<file path="config.mk">
export PLATFORM = asap7
export DESIGN_NAME = dmem_arbiter
export DESIGN_NICKNAME = d
export VERILOG_FILES = /design/src/rtl/dmem_arbiter.sv
export SDC_FILE = /design/constraint.sdc
export NUM_CORES = 1
export LEC_CHECK = 0
export BUFFER_PORTS_ARGS = -buffer_cell BUFx2_ASAP7_75t_R
export CAP_MARGIN = 30
export CELL_PAD_IN_SITES_DETAIL_PLACEMENT = 2
export CELL_PAD_IN_SITES_GLOBAL_PLACEMENT = 2
export CORE_AREA = 1 1 15.6 15.8
export CORNER = BC
export DETAILED_ROUTE_END_ITERATION = 8
export DIE_AREA = 0 0 16.6 16.8
export PLACE_DENSITY_LB_ADDON = 0.12
export SETUP_SLACK_MARGIN = 10.0
export SLEW_MARGIN = 20
export SYNTH_ARGS = -nofsm -noshare
export SYNTH_HDL_FRONTEND = slang
export SYNTH_SLANG_ARGS = --single-unit
</file>
<file path="constraint.sdc">
# times in ps, capacitances in fF
create_clock -name clk -period 180 [get_ports clk]
set_input_delay 45 -clock clk [delete_from_list [all_inputs] [get_ports clk]]
set_output_delay 45 -clock clk [all_outputs]
set_load 0.5 [all_outputs]
</file>
<file path="src/rtl/dmem_arbiter.sv">
// Two-requester arbiter for a single-port data memory with registered read data.
// Fixed three-state sequence per access (IDLE -> ACCESS -> DONE), alternating priority on contention.
module dmem_arbiter #(
  parameter int unsigned DATA_WIDTH = 32,
  parameter int unsigned ADDR_WIDTH = 10
) (
  input  logic                  clk,
  input  logic                  reset,
  input  logic                  r0_req,
  input  logic                  r0_we,
  input  logic [ADDR_WIDTH-1:0] r0_addr,
  input  logic [DATA_WIDTH-1:0] r0_wdata,
  output logic                  r0_ack,
  output logic [DATA_WIDTH-1:0] r0_rdata,
  input  logic                  r1_req,
  input  logic                  r1_we,
  input  logic [ADDR_WIDTH-1:0] r1_addr,
  input  logic [DATA_WIDTH-1:0] r1_wdata,
  output logic                  r1_ack,
  output logic [DATA_WIDTH-1:0] r1_rdata,
  output logic [ADDR_WIDTH-1:0] mem_address,
  output logic [DATA_WIDTH-1:0] mem_in,
  output logic                  mem_we,
  input  logic [DATA_WIDTH-1:0] mem_out,
  output logic                  busy,
  output logic                  grant_id
);

  typedef enum logic [1:0] {IDLE, ACCESS, DONE} state_t;

  state_t                state_q, state_d;
  logic                  prio_q, prio_d;
  logic                  grant_q, grant_d;
  logic                  we_q, we_d;
  logic [ADDR_WIDTH-1:0] addr_q, addr_d;
  logic [DATA_WIDTH-1:0] wdata_q, wdata_d;
  logic                  win;

  always_ff @(posedge clk or posedge reset) begin
    if (reset) begin
      state_q <= IDLE;
      prio_q  <= 1'b0;
      grant_q <= 1'b0;
      we_q    <= 1'b0;
      addr_q  <= '0;
      wdata_q <= '0;
    end else begin
      state_q <= state_d;
      prio_q  <= prio_d;
      grant_q <= grant_d;
      we_q    <= we_d;
      addr_q  <= addr_d;
      wdata_q <= wdata_d;
    end
  end

  always_comb begin
    state_d = state_q;
    prio_d  = prio_q;
    grant_d = grant_q;
    we_d    = we_q;
    addr_d  = addr_q;
    wdata_d = wdata_q;
    win     = 1'b0;
    unique case (state_q)
      IDLE: begin
        if (r0_req || r1_req) begin
          // Contention resolved by prio; a lone requester wins outright.
          win     = (r0_req && r1_req) ? prio_q : r1_req;
          grant_d = win;
          we_d    = win ? r1_we    : r0_we;
          addr_d  = win ? r1_addr  : r0_addr;
          wdata_d = win ? r1_wdata : r0_wdata;
          state_d = ACCESS;
        end
      end
      ACCESS: state_d = DONE;
      DONE: begin
        prio_d  = ~grant_q;
        state_d = IDLE;
      end
      default: state_d = IDLE;
    endcase
  end

  // Decoded from the state register so an async reset drops mem_we at once.
  assign mem_we      = (state_q == ACCESS) && we_q;
  assign mem_address = addr_q;
  assign mem_in      = wdata_q;
  assign busy        = (state_q != IDLE);
  assign grant_id    = grant_q;

  assign r0_ack   = (state_q == DONE) && !grant_q;
  assign r1_ack   = (state_q == DONE) &&  grant_q;
  assign r0_rdata = (r0_ack && !we_q) ? mem_out : '0;
  assign r1_rdata = (r1_ack && !we_q) ? mem_out : '0;

endmodule

</file>
==> flow_summary.json, run 1 <==
{
  "worstPathMaxFanout": 13,
  "top_layer": "M5",
  "syn_area_sq_um": 50.1,
  "ys.flop_type": "DFFASRHQNx1",
  "most-common-layout-cells": "222 x BUFx2, 59 x AND2x2, 47 x DFFASRHQNx1, 47 x TIEHIx1, 46 x INVx1",
  "die_x_um": 16.6,
  "hold_buffers": 0,
  "drive_gt1_share_pct": 58.9,
  "dieArea_sq_um": 279,
  "place_congestion": 0.525,
  "end_kind": "output port",
  "rrSetupSlack_ps": -14,
  "yosysTopAreaCell": "DFFASRHQNx1",
  "first_pass_iters": 4,
  "final_core_util_pct": 35.5,
  "diodes": 0,
  "path_class": "flop to output port",
  "clk_pin_slew_ps": 21,
  "io_buffers": 232,
  "syn_inst": 381,
  "grt_util_all_layers_pct": 7.69,
  "final_net_count": 791,
  "tritoncts": "done",
  "start_kind": "flop",
  "fin_skew_ps": 2.29,
  "dp_hpwl_um": 1310,
  "min_period_ps": 232,
  "overflow": 0,
  "final_cells": 777,
  "synth_cell_types": 20,
  "design.portCount": 233,
  "synth.avg_cell_area_sq_um": 0.132,
  "placed_cell_area_sq_um": 70.7,
  "mostFrequentLayoutCell": "BUFx2",
  "hold_class": "primary input to flop",
  "clock_latency_ps": 43,
  "root_buffer": "BUFx4",
  "clock-sinks": 47,
  "slew_violations": 0,
  "final_area_sq_um": 75.2,
  "fmax_mhz": 4300,
  "initialDrtViolationCount": 48,
  "area_delta_synth_final_pct": 50.1,
  "cp_data_arrival_time_ps": 187,
  "core.rowCount": 54,
  "routed_wl_um": 1780,
  "coreArea_sq_um": 212,
  "ir_worst_vdd_uv": 6320,
  "wl_m2_um": 693,
  "wl_per_cell_um": 2.29,
  "grt_pass1_vias": 4962,
  "tightestPinTransition_ps": 80.4,
  "synth_warnings": 1,
  "cts_buffers": 5,
  "synth_top_area_share_pct": 35.5,
  "required_ps": 135,
  "maxCapViolCount": 0,
  "period_share_pct": 129,
  "status": "complete, but fails checks",
  "finalSetupViolCount": 112,
  "wl_m4_um": 172,
  "ant_nets": 0,
  "rsz0062_at_grt": "yes",
  "async_flop_share_pct": 100,
  "grt_max_degree": 48,
  "ys_seq_elements": 47,
  "post-place-ws_ps": -4.91,
  "leakage_nw": 43.8,
  "synth_area_leaders": "DFFASRHQNx1 36%, AOI22x1 13%, AND2x2 12%, OAI21x1 10%, OA21x2 9.0%",
  "start_util_pct": 23.7,
  "cts_buffer_depth": 2,
  "dpl.cell_count": 750,
  "final.setup.worst_slack_ps": -52.4,
  "p_per_area_nw_per_um2": 36100,
  "failed_checks": "setup timing",
  "hold_viol": 0,
  "wl_m3_um": 800,
  "ys_seq_area_share_pct": 35.5,
  "vias": 4629,
  "relSlewSlack_pct": 74.9,
  "die_y_um": 16.8,
  "drc": 0,
  "avgViaCountPerCell": 5.96,
  "grt_pass1_wl_um": 2720,
  "htreeDepth": 2
}
[where the power goes]
part	switching, W	internal, W
Sequential	0.000161	0.000711
Clock	0.000130	0.0000773
Combinational	0.000772	0.000869
[cell usage after synthesis (2+ instances only)]
cell,instances
OAI21x1,43
INVx1,48
BUFx3,4
DFFASRHQNx1,47
NAND2x1,44
BUFx12f,5
AND4x1,2
AND3x1,4
OA21x2,44
AOI22x1,43
AND2x2,66
BUFx2,23
[critical path, cell delays in order, from the launching register on]
cell and delay [ps]:
DFFASRHQNx1 46, BUFx3 16, AND4x2 33, BUFx6f 18, AND2x2 16, BUFx2 12
[cells by family after synthesis]
family                 synth area share [%]
AND/OR/NAND/NOR                        20.8
flip-flops                             35.5
buffers and inverters                  11.8
other                                0.0873
AO/OA/AOI/OAI                          31.8
[cell type report]
cell class	count	area (sq um)
tap	108	3.15
clock inverter	1	0.0729
tie	47	2.06
clock buffer	6	0.583
multi-input combinational	250	26.8
fill	1352	137
sequential	47	17.8
timing repair buffer	261	21.5
timing repair inverter	7	0.802
inverter	50	2.46
[metrics by stage]
stage / total power [W] / hold slack, ps / TNS, ps
2_1_floorplan: 0.00192 / 37.1 / 0
3_3_place_gp: 0.00228 / 38.2 / -45.7
3_5_place_dp: 0.00229 / 38.5 / -196
5_1_grt: 0.00285 / 6.73 / -4562
6_report: 0.00272 / 9.06 / -3785
4_1_cts: 0.00270 / 7.78 / -3876
[state kept, by name (all words and copies together) (netlist names)]
signal / count
grant_id: 1
mem_address: 10
mem_in: 32
prio_q: 1
state_q: 2
we_q: 1
[path summary, 6_finish.rpt]
check                             startpoint              to  cells after the start
min in group asynchronous              reset  mem_address[3]                      3
worst min-delay path            r0_wdata[15]      mem_in[15]                      3
worst max register to register    state_q[0]            we_q                      9
max in group asynchronous              reset      mem_in[21]                      3
worst min register to register    mem_in[27]      mem_in[27]                      1
worst max-delay path                grant_id    r0_rdata[26]                      5
[what timing repair did]
item | in CTS | in global routing
resized for setup | 38 | 28
setup buffers | 8 | 2
setup endpoints to repair | 113 | 113
pin swaps | 5 | 10
gates cloned | 11 | 1
[layer usage]
metal,vias up,track usage (%)
M1,1769,-
M2,2464,16.5
M3,292,14.7
M4,104,3.69
M5,0,3.00
M6,0,0
M7,-,0
(Power assumes the default switching activity.)
==> run 2, diff against run 1 <==
--- a/config.mk
+++ b/config.mk
@@ -5,14 +5,15 @@
 export SDC_FILE = /design/constraint.sdc
 export NUM_CORES = 1
 export LEC_CHECK = 0
+export ABC_AREA = 1
 export BUFFER_PORTS_ARGS = -buffer_cell BUFx2_ASAP7_75t_R
 export CAP_MARGIN = 30
-export CELL_PAD_IN_SITES_DETAIL_PLACEMENT = 2
-export CELL_PAD_IN_SITES_GLOBAL_PLACEMENT = 2
-export CORE_AREA = 1 1 15.6 15.8
+export CELL_PAD_IN_SITES_DETAIL_PLACEMENT = 1
+export CELL_PAD_IN_SITES_GLOBAL_PLACEMENT = 1
+export CORE_AREA = 1 1 14.1 14.3
 export CORNER = BC
 export DETAILED_ROUTE_END_ITERATION = 8
-export DIE_AREA = 0 0 16.6 16.8
+export DIE_AREA = 0 0 15.1 15.3
 export PLACE_DENSITY_LB_ADDON = 0.12
 export SETUP_SLACK_MARGIN = 10.0
 export SLEW_MARGIN = 20
==> flow_summary.json, run 2 <==
{
  "htreeDepth": 2,
  "largest_register_ffs": 32,
  "fmax_mhz": 4070,
  "tritoncts": "done",
  "ys_seq_elements": 47,
  "ir_worst_vdd_uv": 7560,
  "start_kind": "flop",
  "critPathMaxStageDelay_ps": 45,
  "final_core_util_pct": 47.3,
  "drc": 0,
  "end_kind": "output port",
  "ys.flop_type": "DFFASRHQNx1",
  "coreArea_sq_um": 169,
  "cp_data_arrival_time_ps": 201,
  "rsz0062_at_grt": "yes",
  "design.portCount": 233,
  "synth_area_leaders": "DFFASRHQNx1 35%, OAI21x1 30%, NOR2x1 17%, INVx1 7.0%, NOR2x2 3.2%",
  "worstPathMaxFanout": 20,
  "first_pass_iters": 2,
  "clk_pin_slew_ps": 23,
  "io_buffers": 232,
  "required_ps": 135,
  "clock-sinks": 47,
  "grt_util_all_layers_pct": 8.29,
  "failed_checks": "setup timing",
  "syn_area_sq_um": 50.3,
  "dp_hpwl_um": 1250,
  "cts_buffer_depth": 2,
  "tightestPinTransition_ps": 87.2,
  "hold_buffers": 0,
  "status": "complete, but fails checks",
  "clock_latency_ps": 43,
  "drive_gt1_share_pct": 43.6,
  "slowest_stage": "DFFASRHQNx1",
  "vias": 4684,
  "hold_viol": 0,
  "synth_top_area_share_pct": 35.4,
  "root_buffer": "BUFx4",
  "grt_pass1_vias": 4753,
  "min_period_ps": 246,
  "place_congestion": 0.568,
  "overflow": 0,
  "routed_wl_um": 1600,
  "maxCapViolCount": 0,
  "synth_warnings": 1,
  "ant_nets": 0,
  "path_class": "flop to output port",
  "finalSetupViolCount": 111,
  "cts_buffers": 5,
  "slew_violations": 0,
  "yosysTopAreaCell": "DFFASRHQNx1",
  "hold_class": "primary input to flop",
  "grt_max_degree": 48,
  "worst-path-buf-inv": 4,
  "mostFrequentLayoutCell": "BUFx2",
  "synth_most_common_cell": "OAI21x1",
  "most-common-layout-cells": "218 x BUFx2, 130 x OAI21x1, 100 x NOR2x1",
  "avgViaCountPerCell": 5.72,
  "diodes": 0,
  "grt_pass1_wl_um": 2440,
  "area_delta_synth_final_pct": 59.0,
  "synthTopCellsByCount": "130 x OAI21x1, 100 x NOR2x1, 81 x INVx1",
  "initialDrtViolationCount": 30,
  "crit_family": "buffers and inverters",
  "final.setup.worst_slack_ps": -65.6,
  "synth.avg_cell_area_sq_um": 0.123,
  "dieArea_sq_um": 231,
  "synth_cell_types": 17,
  "power_w": 0.00322,
  "die_y_um": 15.3,
  "final_net_count": 844,
  "p_per_area_nw_per_um2": 40200,
  "crit_top_cell": "NOR2x1",
  "start_util_pct": 29.7,
  "relSlewSlack_pct": 72.8,
  "wl_per_cell_um": 1.95,
  "fin_skew_ps": 2.40,
  "ys_seq_area_share_pct": 35.4,
  "leakage_nw": 41.5,
  "core.rowCount": 48,
  "async_flop_share_pct": 100,
  "die_x_um": 15.1,
  "period_share_pct": 136,
  "path_cells": "INVx1, NOR2x1, NAND2x1, INVx2, NAND2x2, BUFx12f, NOR2x1, BUFx2",
  "syn_inst": 408
}
-- run 2: what timing repair did --
| item | CTS | global route |
|---|---|---|
| gates resized for setup | 38 | 36 |
| endpoints found under the setup margin | 73 | 113 |
| endpoints found under the hold margin | 0 | 0 |
| pin swaps | 5 | 8 |
| setup buffers | 11 | 17 |
| gates cloned | 4 | 6 |
-- run 2: layout make-up --
| class | count | area, sq um |
|---|---|---|
| Timing Repair Buffer | 288 | 26.2 |
| Sequential cell | 47 | 17.8 |
| Tie cell | 47 | 2.06 |
| Clock buffer | 7 | 0.919 |
| Multi-Input combinational cell | 250 | 26.5 |
| Tap cell | 96 | 2.80 |
| Inverter | 83 | 3.67 |
| Clock inverter | 1 | 0.0729 |
| Fill cell | 1241 | 89.3 |
-- run 2: routing by layer --
layer | track usage [%] | vias up | wire, um
M7 | 0 | - | 0
M6 | 0 | 0 | 0
M5 | 2.90 | 0 | 87
M4 | 3.81 | 89 | 208
M3 | 15.4 | 292 | 680
M2 | 18.5 | 2476 | 625
M1 | - | 1827 | -
-- run 2: worst register-to-register path, stage by stage (launching register included) --
cell         delay (ps)
DFFASRHQNx1          49
BUFx3                18
BUFx6f               12
NAND2x2               8
BUFx3                15
NOR2x2               15
BUFx3                19
BUFx6f               12
BUFx6f               11
OAI21x1               8
OAI21x1              10
-- run 2: final timing paths --
path,from,end,slack (ps),cells after the start
min in group asynchronous,reset,mem_in[27],20,3
worst max register to register,state_q[1],mem_in[15],-9,10
worst max-delay path,state_q[0],r1_rdata[7],-66,8
max in group asynchronous,reset,mem_address[9],137,3
worst min-delay path,r1_addr[8],mem_address[8],11,3
worst min register to register,mem_in[29],mem_in[29],45,3
-- run 2: per-stage QoR --
stage	cell area (sq um)	TNS [ps]	worst slack, ps	instances	hold WS [ps]
after global routing	80.0	-4953	-75.1	819	10.3
after detailed placement	72.5	-871	-18.5	778	45.0
after global placement	72.5	-680	-14.1	778	44.6
after CTS	76.4	-4029	-65.5	801	11.2
after floorplan	52.7	-493	-13.5	454	39.0
final	80.0	-4066	-65.6	819	11.1
-- run 2: where the power goes --
| group | switching, W | internal, W |
|---|---|---|
| clock network | 0.000133 | 0.000132 |
| registers | 0.0000662 | 0.000691 |
| logic | 0.00109 | 0.00110 |
| total | 0.00129 | 0.00193 |
-- run 2: kinds of logic after synthesis --
group	after synthesis	synth area share (%)
buf+inv	110	11.9
simple gates	118	22.0
other cells	1	0.0869
flops	47	35.4
compound gates	132	30.6
==> run 3, diff against run 2 <==
--- a/config.mk
+++ b/config.mk
@@ -15,6 +15,7 @@
 export DETAILED_ROUTE_END_ITERATION = 8
 export DIE_AREA = 0 0 15.1 15.3
 export PLACE_DENSITY_LB_ADDON = 0.12
+export REMOVE_ABC_BUFFERS = 1
 export SETUP_SLACK_MARGIN = 10.0
 export SLEW_MARGIN = 20
 export SYNTH_ARGS = -nofsm -noshare
==> flow_summary.json, run 3 (synthesized netlist as in run 2, its figures left out) <==
{
  "status": "complete, but fails checks",
  "failed_checks": "setup timing",
  "core.rowCount": 48,
  "first_pass_iters": 3,
  "clk_pin_slew_ps": 21,
  "slew_violations": 0,
  "crit_family": "buffers and inverters",
  "critPathMaxStageDelay_ps": 45,
  "required_ps": 135,
  "die_y_um": 15.3,
  "path_class": "flop to output port",
  "tritoncts": "done",
  "wl_m3_um": 755,
  "min_period_ps": 245,
  "leakage_nw": 41.4,
  "final_core_util_pct": 47.0,
  "wl_m2_um": 648,
  "crit_top_cell": "NOR2x1",
  "coreArea_sq_um": 169,
  "setup_tns_ps": -3981,
  "vias": 4690,
  "overflow": 0,
  "grt_pass1_vias": 4773,
  "grt_use_m3_pct": 16.4,
  "dpl.cell_count": 782,
  "tightestPinTransition_ps": 86.1,
  "grt_max_degree": 29,
  "grt_pass1_wl_um": 2490,
  "avgViaCountPerCell": 5.70,
  "m4_usage_pct": 3.93,
  "final_net_count": 848,
  "wl_m4_um": 208,
  "final.setup.worst_slack_ps": -65.1,
  "slowest_stage": "DFFASRHQNx1",
  "mostFrequentLayoutCell": "BUFx2",
  "routed_wl_um": 1700,
  "hold_depth": 3,
  "start_util_pct": 29.7,
  "path_cells": "INVx1, NOR2x1, NAND2x1, INVx2, NAND2x2, BUFx6f, NOR2x1, BUFx3",
  "final_cells": 823,
  "hold_buffers": 0,
  "place_congestion": 0.537,
  "worst-path-buf-inv": 4,
  "hold_class": "primary input to flop",
  "initialDrtViolationCount": 90,
  "die_x_um": 15.1,
  "power_w": 0.00314,
  "relSlewSlack_pct": 73.1,
  "reg2reg_to": "mem_in[9]",
  "worstRegToRegCells": 9,
  "area_delta_synth_final_pct": 58.1,
  "start_kind": "flop",
  "ant_nets": 0,
  "cts_buffer_depth": 2,
  "rsz0062_at_grt": "yes",
  "dp_hpwl_um": 1360,
  "wl_per_cell_um": 2.07,
  "design.portCount": 233,
  "maxCapViolCount": 0,
  "post-place-ws_ps": -17.3,
  "ir_worst_vdd_uv": 7570,
  "grt_util_all_layers_pct": 8.58,
  "io_buffers": 232,
  "finalSetupViolCount": 95,
  "gr-usage-m2_pct": 18.8,
  "root_buffer": "BUFx4",
  "reg2reg_from": "state_q[1]",
  "largest_register_ffs": 32,
  "diodes": 0,
  "cp_data_arrival_time_ps": 200,
  "busiest_layer": "M2",
  "p_per_area_nw_per_um2": 39400,
  "fin_skew_ps": 2.17,
  "fmax_mhz": 4080,
  "dieArea_sq_um": 231,
  "clock_latency_ps": 43,
  "htreeDepth": 2,
  "rrSetupSlack_ps": -6,
  "min_from": "r1_wdata[13]",
  "worstPathMaxFanout": 10,
  "hold_viol": 0,
  "drc": 0,
  "cts_buffers": 5,
  "end_kind": "output port",
  "holdPathEnd": "mem_in[13]",
  "drive_gt1_share_pct": 43.9,
  "clock-sinks": 47,
  "period_share_pct": 136,
  "most-common-layout-cells": "196 x BUFx2, 130 x OAI21x1, 100 x NOR2x1"
}
## run 3: cell types whose count changed in the layout (fill, tap and decap cells not counted), sizes merged
cell  delta
BUF      +3
NOR2     +1
## run 3: tightest hold or removal path, delay by kind of cell
| kind | cells | cell delay (ps) |
|---|---|---|
| AOI/OAI and AO/OA | 1 | 6 |
| buffers and inverters | 1 | 11 |
| and+or+nand+nor | 1 | 8 |
## run 3: worst max path at each step
stage	from	endpoint	slack, ps	cells after the start
4_1_cts	state_q[0]	r1_rdata[12]	-65	8
5_1_grt	state_q[0]	r1_rdata[12]	-75	8
3_3_place_gp	state_q[0]	r1_rdata[12]	-16	8
3_5_place_dp	state_q[0]	r1_rdata[12]	-17	8
6_report	state_q[0]	r1_rdata[12]	-65	8
2_1_floorplan	r1_req	mem_address[0]	-169	5
## run 3: layout make-up
cell class / count / area (sq um)
clock buffer: 7 / 0.919
fill: 1265 / 89.8
tap: 96 / 2.80
inverter: 83 / 3.67
multi-input combinational: 251 / 26.7
timing repair buffer: 291 / 25.6
tie: 47 / 2.06
sequential: 47 / 17.8
clock inverter: 1 / 0.0729
## run 3: what timing repair did
item	in CTS	in global routing
gates resized for setup	48	42
pin swaps	2	1
setup buffers	11	12
setup endpoints to repair	69	113
cloned	2	9
## run 3: power breakdown
part	total (W)	leakage [nW]	switching [W]	internal (W)
Combinational	0.00211	35.2	0.00109	0.00102
Sequential	0.000762	5.46	0.0000711	0.000691
Clock	0.000266	0.810	0.000134	0.000132
Total	0.00314	41.4	0.00130	0.00184
## run 3: per-layer routing
metal	vias up	share of wire, %
M5	0	5.2
M1	1836	-
M3	303	44
M7	-	0
M4	93	12
M2	2458	38
M6	0	0
## run 3: metrics by stage
| step | area, sq um | hold WS (ps) |
|---|---|---|
| floorplan | 50.0 | 39.3 |
| global placement | 72.7 | 44.4 |
| detailed placement | 72.7 | 44.9 |
| CTS | 75.7 | 10.9 |
| global route | 79.6 | 10.3 |
| finish | 79.6 | 11.9 |
